$ cat src/rtl/muldiv_pkg.sv
// Shared state encoding and select constants for the MULT/DIV sequencer.
package muldiv_pkg;

  typedef enum logic [2:0] {
    ST_IDLE      = 3'd0,
    ST_MULT_INIT = 3'd1,
    ST_MULT_RUN  = 3'd2,
    ST_DIV_INIT  = 3'd3,
    ST_DIV_RUN   = 3'd4,
    ST_WB        = 3'd5,
    ST_DZ        = 3'd6
  } state_t;

  localparam logic HILO_SEL_MULT = 1'b0;
  localparam logic HILO_SEL_DIV  = 1'b1;

  localparam int DEF_TIMEOUT_CYCLES = 40;

endpackage

$ cat src/rtl/muldiv_ctrl.sv
// Sequencer for the mult/div units and the HI/LO pair; all outputs registered.
// Define MULDIV_TIMEOUT_EN to abort a RUN state after TIMEOUT_CYCLES cycles.
module muldiv_ctrl
  import muldiv_pkg::*;
#(
  parameter int TIMEOUT_CYCLES = DEF_TIMEOUT_CYCLES,
  parameter int CNT_W          = 6
)
(
  input  logic        clk,
  input  logic        reset,
  input  logic        start_mult,
  input  logic        start_div,
  input  logic [31:0] divisor,
  input  logic        mult_stop,
  input  logic        div_stop,
  output logic        mult_init,
  output logic        div_init,
  output logic        hilo_sel,
  output logic        high_load,
  output logic        low_load,
  output logic        busy,
  output logic        done,
  output logic        div_zero,
  output logic        timeout
);

  state_t state, state_n;

`ifdef MULDIV_TIMEOUT_EN
  logic [CNT_W-1:0] run_cnt;
  logic             run_expired;
  logic             timeout_n;

  // run_cnt holds the number of RUN cycles already completed in this run.
  assign run_expired = (run_cnt == CNT_W'(TIMEOUT_CYCLES - 1));
`endif

  // NOTE: every signal written here gets a default first so no path can infer a latch.
  always_comb begin
    state_n = state;
`ifdef MULDIV_TIMEOUT_EN
    timeout_n = 1'b0;
`endif
    case (state)
      ST_IDLE: begin
        if (start_mult)               state_n = ST_MULT_INIT;
        else if (start_div)           state_n = (divisor == '0) ? ST_DZ : ST_DIV_INIT;
      end
      ST_MULT_INIT:                   state_n = ST_MULT_RUN;
      ST_DIV_INIT:                    state_n = ST_DIV_RUN;
      ST_MULT_RUN: begin
        if (mult_stop)                state_n = ST_WB;
`ifdef MULDIV_TIMEOUT_EN
        else if (run_expired) begin
          state_n   = ST_IDLE;
          timeout_n = 1'b1;
        end
`endif
      end
      ST_DIV_RUN: begin
        if (div_stop)                 state_n = ST_WB;
`ifdef MULDIV_TIMEOUT_EN
        else if (run_expired) begin
          state_n   = ST_IDLE;
          timeout_n = 1'b1;
        end
`endif
      end
      ST_WB, ST_DZ:                   state_n = ST_IDLE;
      default:                        state_n = ST_IDLE;
    endcase
  end

  // Outputs are decoded from the state being entered, so they line up with it.
  // NOTE: sequential state uses non-blocking assignments so all flops update together.
  always_ff @(posedge clk or negedge reset) begin
    if (!reset) begin
      state     <= ST_IDLE;
      mult_init <= 1'b0;
      div_init  <= 1'b0;
      hilo_sel  <= 1'b0;
      high_load <= 1'b0;
      low_load  <= 1'b0;
      busy      <= 1'b0;
      done      <= 1'b0;
      div_zero  <= 1'b0;
    end else begin
      state     <= state_n;
      mult_init <= (state_n == ST_MULT_INIT);
      div_init  <= (state_n == ST_DIV_INIT);
      high_load <= (state_n == ST_WB);
      low_load  <= (state_n == ST_WB);
      done      <= (state_n == ST_WB);
      div_zero  <= (state_n == ST_DZ);
      busy      <= (state_n != ST_IDLE);
      if (state_n == ST_MULT_INIT)     hilo_sel <= HILO_SEL_MULT;
      else if (state_n == ST_DIV_INIT) hilo_sel <= HILO_SEL_DIV;
    end
  end

`ifdef MULDIV_TIMEOUT_EN
  // Counter is zero on entry to a RUN state and saturates instead of wrapping.
  always_ff @(posedge clk or negedge reset) begin
    if (!reset) begin
      run_cnt <= '0;
      timeout <= 1'b0;
    end else begin
      timeout <= timeout_n;
      if (state == ST_MULT_RUN || state == ST_DIV_RUN) begin
        if (run_cnt != '1) run_cnt <= run_cnt + 1'b1;
      end else begin
        run_cnt <= '0;
      end
    end
  end
`else
  assign timeout = 1'b0;
`endif

endmodule

$ cat config.mk
export PLATFORM = asap7
export DESIGN_NAME = muldiv_ctrl
export DESIGN_NICKNAME = d
export VERILOG_FILES = /design/src/rtl/muldiv_pkg.sv /design/src/rtl/muldiv_ctrl.sv
export SDC_FILE = /design/constraint.sdc
export NUM_CORES = 1
export LEC_CHECK = 0
export BUFFER_PORTS_ARGS = -buffer_cell BUFx2_ASAP7_75t_R
export CAP_MARGIN = 20
export CORE_MARGIN = 1.2
export CORE_UTILIZATION = 39
export CORNER = BC
export CTS_CLUSTER_SIZE = 40
export DETAILED_ROUTE_END_ITERATION = 6
export PLACE_DENSITY = 0.78
export SYNTH_ARGS = -nofsm -noshare
export SYNTH_HDL_FRONTEND = slang
export SYNTH_SLANG_ARGS = --single-unit
$ cat constraint.sdc
# times in ps, capacitances in fF
create_clock -name clk -period 210 [get_ports clk]
set_input_delay 42 -clock clk [delete_from_list [all_inputs] [get_ports clk]]
set_output_delay 42 -clock clk [all_outputs]
set_load 2 [all_outputs]
$ cat asap7_excerpts/config.mk
# Some lines of asap7/config.mk
# A value set with ?= is a default, which the design's own settings replace.
export DONT_USE_CELLS          = *x1p*_ASAP7* *xp*_ASAP7*
export DONT_USE_CELLS          += SDF* ICG*
export PLACE_DENSITY ?= 0.60
export MIN_ROUTING_LAYER       ?= M2
export MIN_CLK_ROUTING_LAYER   ?= M4
export MAX_ROUTING_LAYER       ?= M7
$ cat asap7_excerpts/tech.lef
# Some lines of asap7/lef/asap7_tech_1x_201209.lef
LAYER M1
  TYPE ROUTING ;
  DIRECTION VERTICAL ;
  PITCH 0.036 ;
  WIDTH 0.018 ;
END M1
LAYER M2
  TYPE ROUTING ;
  DIRECTION HORIZONTAL ;
  WIDTH 0.018 ;
  PITCH 0.045 0.036 ;
END M2
LAYER M3
  TYPE ROUTING ;
  DIRECTION VERTICAL ;
  PITCH 0.036 ;
  WIDTH 0.018 ;
END M3
LAYER M4
  TYPE ROUTING ;
  DIRECTION HORIZONTAL ;
  PITCH 0.048 ;
  WIDTH 0.024 ;
END M4
LAYER M5
  TYPE ROUTING ;
  DIRECTION VERTICAL ;
  PITCH 0.048 ;
  WIDTH 0.024 ;
END M5
LAYER M6
  TYPE ROUTING ;
  DIRECTION HORIZONTAL ;
  PITCH 0.064 ;
  WIDTH 0.032 ;
END M6
LAYER M7
  TYPE ROUTING ;
  DIRECTION VERTICAL ;
  PITCH 0.064 ;
  WIDTH 0.032 ;
  TYPE ROUTING ;
  DIRECTION VERTICAL ;
END M7
# Some lines of asap7/lef/asap7sc7p5t_28_R_1x_220121a.lef
SITE asap7sc7p5t
  CLASS CORE ;
  SIZE 0.054 BY 0.270 ;
END asap7sc7p5t
$ cat asap7_excerpts/setRC.tcl
# Some lines of asap7/setRC.tcl
# Resistance in kohm and capacitance in fF, per um of wire. Final timing uses extracted values instead.
set_layer_rc -layer M2 -resistance 4.62311E-02 -capacitance 1.84542E-01
set_layer_rc -layer M3 -resistance 3.63251E-02 -capacitance 1.53955E-01
set_layer_rc -layer M4 -resistance 2.03083E-02 -capacitance 1.89434E-01
set_layer_rc -layer M5 -resistance 1.93005E-02 -capacitance 1.71593E-01
set_layer_rc -layer M6 -resistance 1.18619E-02 -capacitance 1.76146E-01
set_layer_rc -layer M7 -resistance 1.25311E-02 -capacitance 1.47030E-01
set_wire_rc -signal -resistance 3.23151E-02 -capacitance 1.73323E-01
set_wire_rc -clock -resistance 5.13971E-02 -capacitance 1.44549E-01
$ cat asap7_excerpts/cells.lib
/* Excerpt of the cell library that the flow read, with its values unchanged. It holds, for a
   selection of cell families, the type with the most instances after synthesis. Some cells of the
   worst setup path after layout are included. Some of that path's arcs have their delay table, with
   only the index points near the path's slews and loads. The other tables are samples, cut to their
   first index points. Units and nominal conditions, the same in each file, are given once.
   Everything else is left out. */
/* asap7/lib/NLDM/asap7sc7p5t_INVBUF_RVT_FF_nldm_220122.lib.gz */
library (asap7sc7p5t_INVBUF_RVT_FF_nldm_211120) {
  delay_model : table_lookup;
  capacitive_load_unit (1,ff);
  leakage_power_unit : "1pW";
  time_unit : "1ps";
  voltage_unit : "1V";
  nom_temperature : 0;
  nom_voltage : 0.77;
  operating_conditions (PVT_0P77V_0C) {
    process : 1;
    temperature : 0;
    voltage : 0.77;
  }
  lu_table_template (delay_template_7x7_x1) {
    variable_1 : input_net_transition;
    variable_2 : total_output_net_capacitance;
  }
  cell (BUFx2_ASAP7_75t_R) {
    area : 0.0729;
    pin (Y) {
      direction : output;
      function : "A";
      timing () {
        related_pin : "A";
        timing_sense : positive_unate;
        timing_type : combinational;
        cell_fall (delay_template_7x7_x1) {
          index_1 ("5, 10");
          index_2 ("1.44, 2.88");
          values ( \
            "13.3951, 15.6055", \
            "15.033, 17.2451" \
          );
        }
      }
    }
    pin (A) {
      direction : input;
      capacitance : 0.577042;
    }
  }
  cell (INVx1_ASAP7_75t_R) {
    area : 0.04374;
    leakage_power () {
      value : 32.6162;
    }
    pin (Y) {
      direction : output;
      function : "!A";
    }
    pin (A) {
      direction : input;
      capacitance : 0.683716;
    }
  }
}
/* asap7/lib/NLDM/asap7sc7p5t_OA_RVT_FF_nldm_211120.lib.gz */
library (asap7sc7p5t_OA_RVT_FF_nldm_211120) {
  lu_table_template (delay_template_7x7_x1) {
    variable_1 : input_net_transition;
    variable_2 : total_output_net_capacitance;
  }
  cell (OAI21x1_ASAP7_75t_R) {
    area : 0.11664;
    pin (Y) {
      direction : output;
      function : "(!A1 * !A2) + (!B)";
      timing () {
        related_pin : "A1";
        timing_sense : negative_unate;
        timing_type : combinational;
        cell_rise (delay_template_7x7_x1) {
          index_1 ("20, 40, 80");
          index_2 ("0.72, 1.44, 2.88");
          values ( \
            "11.6419, 13.9745, 17.9575", \
            "15.0582, 18.0923, 23.2044", \
            "19.9028, 23.8258, 30.5066" \
          );
        }
      }
    }
    pin (A1) {
      direction : input;
      capacitance : 1.23921;
    }
    pin (A2) {
      direction : input;
      capacitance : 1.07892;
    }
    pin (B) {
      direction : input;
      capacitance : 1.37889;
    }
  }
}
/* asap7/lib/NLDM/asap7sc7p5t_SIMPLE_RVT_FF_nldm_211120.lib.gz */
library (asap7sc7p5t_SIMPLE_RVT_FF_nldm_250407) {
  lu_table_template (delay_template_7x7) {
    variable_1 : input_net_transition;
    variable_2 : total_output_net_capacitance;
  }
  cell (AND3x1_ASAP7_75t_R) {
    area : 0.08748;
    cell_leakage_power : 64.4823;
    leakage_power () {
      value : 64.4823;
    }
    pin (Y) {
      direction : output;
      function : "(A * B * C)";
    }
    pin (A) {
      direction : input;
      capacitance : 0.653322;
    }
    pin (B) {
      direction : input;
      capacitance : 0.612447;
    }
    pin (C) {
      direction : input;
      capacitance : 0.645417;
    }
  }
  cell (OR4x1_ASAP7_75t_R) {
    area : 0.10206;
    pin (Y) {
      direction : output;
      function : "(A) + (B) + (C) + (D)";
      timing () {
        related_pin : "D";
        timing_sense : positive_unate;
        timing_type : combinational;
        cell_fall (delay_template_7x7) {
          index_1 ("5, 10, 20");
          index_2 ("0.72, 1.44");
          values ( \
            "25.4774, 28.3551", \
            "26.2724, 29.148", \
            "27.7786, 30.6621" \
          );
        }
      }
    }
    pin (A) {
      direction : input;
      capacitance : 0.65693;
    }
    pin (B) {
      direction : input;
      capacitance : 0.613645;
    }
    pin (C) {
      direction : input;
      capacitance : 0.612334;
    }
    pin (D) {
      direction : input;
      capacitance : 0.630443;
    }
  }
  cell (OR4x2_ASAP7_75t_R) {
    area : 0.11664;
    pin (Y) {
      direction : output;
      function : "(A) + (B) + (C) + (D)";
      timing () {
        related_pin : "C";
        timing_sense : positive_unate;
        timing_type : combinational;
        cell_rise (delay_template_7x7) {
          index_1 ("10, 20, 40");
          index_2 ("1.44, 2.88");
          values ( \
            "14.1366, 16.3988", \
            "16.8938, 19.1574", \
            "20.6439, 22.9478" \
          );
        }
        cell_fall (delay_template_7x7) {
          index_1 ("10, 20");
          index_2 ("2.88, 5.76, 11.52");
          values ( \
            "35.3186, 40.5636, 49.1541", \
            "37.0467, 42.2917, 50.8846" \
          );
        }
      }
    }
    pin (A) {
      direction : input;
      capacitance : 0.656953;
    }
    pin (B) {
      direction : input;
      capacitance : 0.61397;
    }
    pin (C) {
      direction : input;
      capacitance : 0.611683;
    }
    pin (D) {
      direction : input;
      capacitance : 0.629715;
    }
  }
  cell (OR5x1_ASAP7_75t_R) {
    area : 0.11664;
    cell_leakage_power : 60.5018;
    leakage_power () {
      value : 60.5018;
    }
    pin (Y) {
      direction : output;
      function : "(A) + (B) + (C) + (D) + (E)";
      timing () {
        related_pin : "E";
        timing_sense : positive_unate;
        timing_type : combinational;
        cell_fall (delay_template_7x7) {
          index_1 ("5, 10");
          index_2 ("0.72, 1.44");
          values ( \
            "31.5083, 34.6834", \
            "32.3439, 35.5111" \
          );
        }
      }
    }
    pin (A) {
      direction : input;
      capacitance : 0.56734;
    }
    pin (B) {
      direction : input;
      capacitance : 0.522478;
    }
    pin (C) {
      direction : input;
      capacitance : 0.520474;
    }
    pin (D) {
      direction : input;
      capacitance : 0.52088;
    }
    pin (E) {
      direction : input;
      capacitance : 0.561649;
    }
  }
}
/* asap7/lib/NLDM/asap7sc7p5t_SEQ_RVT_FF_nldm_220123.lib */
library (asap7sc7p5t_SEQ_RVT_FF_nldm_220123) {
  power_lut_template (passive_power_template_7x1) {
    variable_1 : input_transition_time;
  }
  cell (DFFASRHQNx1_ASAP7_75t_R) {
    area : 0.37908;
    leakage_power () {
      value : 190.671;
    }
    pin (QN) {
      direction : output;
      function : "IQN";
    }
    pin (CLK) {
      direction : input;
      capacitance : 0.503152;
      internal_power () {
        when : "(!D * !RESETN * !SETN * !QN)";
        rise_power (passive_power_template_7x1) {
          index_1 ("5, 10, 20");
          values ( \
            "0.3345, 0.32966, 0.324972" \
          );
        }
      }
    }
    pin (D) {
      direction : input;
      capacitance : 0.623429;
    }
    pin (RESETN) {
      direction : input;
      capacitance : 0.802909;
    }
    pin (SETN) {
      direction : input;
      capacitance : 1.16446;
    }
    ff (IQN,IQNN) {
      clear : "!SETN";
      clocked_on : "CLK";
      next_state : "!D";
      preset : "!RESETN";
    }
  }
}
; The excerpt's cells in the synthesized netlist
[synth_cells_by_type]
columns = cell, count, area_um2
row1 = INVx1, 10, 0.437
row2 = DFFASRHQNx1, 9, 3.412
row3 = OR5x1, 4, 0.467
row4 = OR4x1, 4, 0.408
row5 = AND3x1, 4, 0.350
row6 = BUFx2, 4, 0.292
row7 = OR4x2, 2, 0.233
row8 = OAI21x1, 1, 0.117
row9 = types not in the excerpt (11), 17, 1.531
row10 = total, 55, 7.246

; Worst setup path after layout, arc by arc
; With extracted wires. A load is pins plus wire; the timer also models wire resistance, so a delay can differ from the table's value at that load.
[layout_launch]
kind = input to register
input_arrival_ps = 42.0
[layout_arcs]
columns = cell, arc, edges, input_wire_delay_ps, input_transition_ps, load_fF, arc_delay_ps, t_out_ps
row1 = BUFx2, A->Y, fall->fall, 0.0, 0.1, 0.67, 10.6, 52.7
row2 = OR4x1, D->Y, fall->fall, 0.0, 5.0, 0.76, 25.6, 78.3
row3 = OR5x1, E->Y, fall->fall, 0.1, 10.0, 0.70, 32.2, 110.6
row4 = OR4x2, C->Y, fall->fall, 0.1, 11.0, 5.05, 39.2, 149.9
row5 = OAI21x1, A1->Y, fall->rise, 0.5, 22.6, 1.40, 14.3, 164.7
row6 = OR4x2, C->Y, rise->rise, 0.2, 17.2, 0.74, 15.0, 179.8
[layout_path_end]
arrival_time_ps = 179.9
required_ps = 224.7
path_slack_ps = 44.8

==> run_results.csv <==
group,metric,value,unit
status,outcome,"finished clean",
layout,drive_above_1_share,50.00,%
clocking,clock_latency,28,ps
routing,drtPass1Iterations,2,
timing,setup_violations,0,
power,swShare,37.24,%
worst_setup_path,reg2regPathDepth,5,
power,seq_power_share,38.2,%
routing,wl_per_cell,1.420,um
floorplanning,io-pin-count,47,
routing,post-route-drc-count,0,
synthesis,syn_inst,55,
worst_setup_path,r2r_end,"busy",
timing,skew,0.9961,ps
global_route,grt_pass1_wl,303,um
worst_setup_path,worstSetupPathType,"in -> reg",
layout,layout_common_cells,"BUFx2, INVx1, DFFASRHQNx1, TIEHIx1",
worst_setup_path,cp-start-kind,"input pin",
hold_path,hp-class,"in -> async",
floorplanning,die_h,6.710,um
layout,layout_commonest_cell,"BUFx2",
worst_setup_path,critPathSlowestCell,"OR4x2",
routing,vias,746,
power,peakVddDrop,5.900,mV
timing,finalCriticalPeriod,165.2,ps
routing,wl_m2,50,um
clocking,cts_buffer_depth,2,
clocking,cts-resized-gates,0,
placement,port_buffers,45,
worst_setup_path,reg2reg_from,"state[1]",
synthesis,synth_area_leader_cell,"DFFASRHQNx1",
clocking,cts_sinks,9,
synthesis,async_reset_ff_share,100.0,%
timing,final_max_slew_viol_count,0,
clocking,htreeDepth,1,
routing,wl_m4,16,um
placement,placed_cells,134,
clocking,postCtsSetupRepairBufs,0,
routing,vias_per_cell,5.406,
routing,wl_m3,91,um
worst_setup_path,end_kind,"flop",
worst_setup_path,r2r_slack,54,ps
floorplanning,start_util,41.94,%
timing,max-slew-margin-rel,85.49,%
synthesis,yosysSeqAreaShare,47.08,%
timing,rsz0062_at_grt,"false",
synthesis,syn_area,7.246,sq um
worst_setup_path,cp_max_fo,5,
synthesis,synthFlopType,"DFFASRHQNx1",
timing,max_freq,6052,MHz
layout,num-nets-final,147,
timing,layout_setup_ws,44.76,ps
floorplanning,die-area,45.02,sq um
layout,n_antenna_cell,0,
synthesis,synth_seq_cells,9,
flow_run,drv_cap,0,
routing,routed_wl,196,um
global_route,grt.overflow.total,0,
power,p_sw,0.1115,mW
worst_setup_path,arrival,180,ps
global_route,grt_use_total,5.446,%
floorplanning,core.rowCount,15,
placement,pre_cts_ws,15.91,ps
power,internal_power,0.1879,mW
worst_setup_path,path_common_cell,"OR4x2",
worst_setup_path,crit_path_max_incr_delay,39,ps
worst_setup_path,required,225,ps
synthesis,yosysTopAreaCellShare,47.08,%
clocking,clk_pin_slew,13,ps
clocking,cts_tree,"done",
synthesis,yosys_warnings,1,
layout,postLayoutCoreUtil,68.02,%
global_route,grt_pass1_vias,838,
power,clkPwrFrac,15.8,%
synthesis,syn_avg_cell_area,0.1317,sq um
layout,area_growth,62.18,%
synthesis,synthTopCellsByArea,"DFFASRHQNx1, OR5x1, INVx1, OR4x1, AND3x1",
floorplanning,core,17.28,sq um
global_route,grt_max_degree,10,
synthesis,ys_types,19,
clocking,root_buffer,"BUFx2",
layout,stdcell_count,138,
timing,tightest_slew,46.44,ps
worst_setup_path,cp_cell_sequence,"BUFx2 > OR4x1 > OR5x1 > OR4x2 > OAI21x1 > OR4x2",
clocking,cts_buffers,3,
floorplanning,die_width,6.710,um
placement,gp_congestion,0.5012,
clocking,postCtsHoldBufs,0,
power,combPwrFrac,46.0,%
timing,fin_crit_sh,78.69,%
placement,dp_hpwl,180.6,um
power,p_leak,5.444,nW
power,p_per_area,25470,mW/mm^2
timing,hold_viol,0,
timing,setup_tns,0,ps
routing,ant_nets,0,
routing,drt-initial-drc-count,14,
==> synthesized netlist by cell type (all sizes together) (2+ instances only) <==
cell type   n
AOI21       2
AO21        2
OR5         4
NOR2        2
DFFASRHQN   9
OR4         6
INV        10
AND3        4
AND4        2
BUF         4
NAND2       3
==> through the flow <==
| stage | cell area, sq um | hold WS (ps) | power (mW) |
|---|---|---|---|
| final | 11.75 | 11.04 | 0.2994 |
| after CTS | 11.75 | 11.37 | 0.2992 |
| after floorplan | 7.596 | 25.10 | 0.2141 |
| after global placement | 11.46 | 39.67 | 0.2511 |
| after detailed placement | 11.46 | 39.86 | 0.2542 |
| after global routing | 11.75 | 11.29 | 0.3118 |
==> how the worst max path moves through the flow <==
| stage | from | end | slack [ps] | depth (start not counted) |
|---|---|---|---|---|
| after floorplan | divisor[21] | busy | 31 | 5 |
| after global placement | divisor[1] | busy | 17 | 6 |
| after detailed placement | divisor[1] | busy | 16 | 6 |
| after CTS | divisor[1] | busy | 45 | 6 |
| after global routing | divisor[1] | busy | 43 | 6 |
| final | divisor[1] | busy | 45 | 6 |
==> metal layers <==
layer  GRT usage [%]  share of wire [%]  up-vias
M5             5.888                 19        0
M2             8.275                 26      358
M7                 0                  0        -
M6                 0                  0        0
M4             1.843                8.2       38
M3             11.09                 46       65
M1                 -                  -      285
==> registers in the layout, indices dropped and copies added (netlist names) <==
register	cells
done	1
busy	1
div_init	1
state	3
hilo_sel	1
mult_init	1
div_zero	1
==> power groups by stage <==
stage	combinational, mW	clock (mW)	sequential (mW)
5_1_grt	0.146	0.0492	0.116
3_5_place_dp	0.138	0	0.116
2_1_floorplan	0.103	0	0.111
3_3_place_gp	0.137	0	0.114
6_report	0.138	0.0472	0.114
4_1_cts	0.138	0.0465	0.114
==> cell families (layout without fill, tap and decap cells) <==
family	after synthesis	after routing	synth area share [%]
AO/OA/AOI/OAI	7	7	10.26
AND/OR/NAND/NOR	23	23	31.39
flip-flops	9	9	47.08
buffers and inverters	14	59	10.06
other	2	10	1.207
==> critical path, delay by kind of cell <==
kind                   cells  cell delay, ps
and+or+nand+nor            4             112
AOI/OAI and AO/OA          1              14
buffers and inverters      1              11
==> area by class of cell <==
type,instances,area [sq um]
Fill cell,105,5.526
Timing Repair Buffer,45,3.281
Multi-Input combinational cell,30,3.018
Clock buffer,4,0.2916
Tap cell,30,0.8748
Inverter,10,0.4374
Sequential cell,9,3.412
Tie cell,10,0.4374
Power figures use the tool's default switching activity.
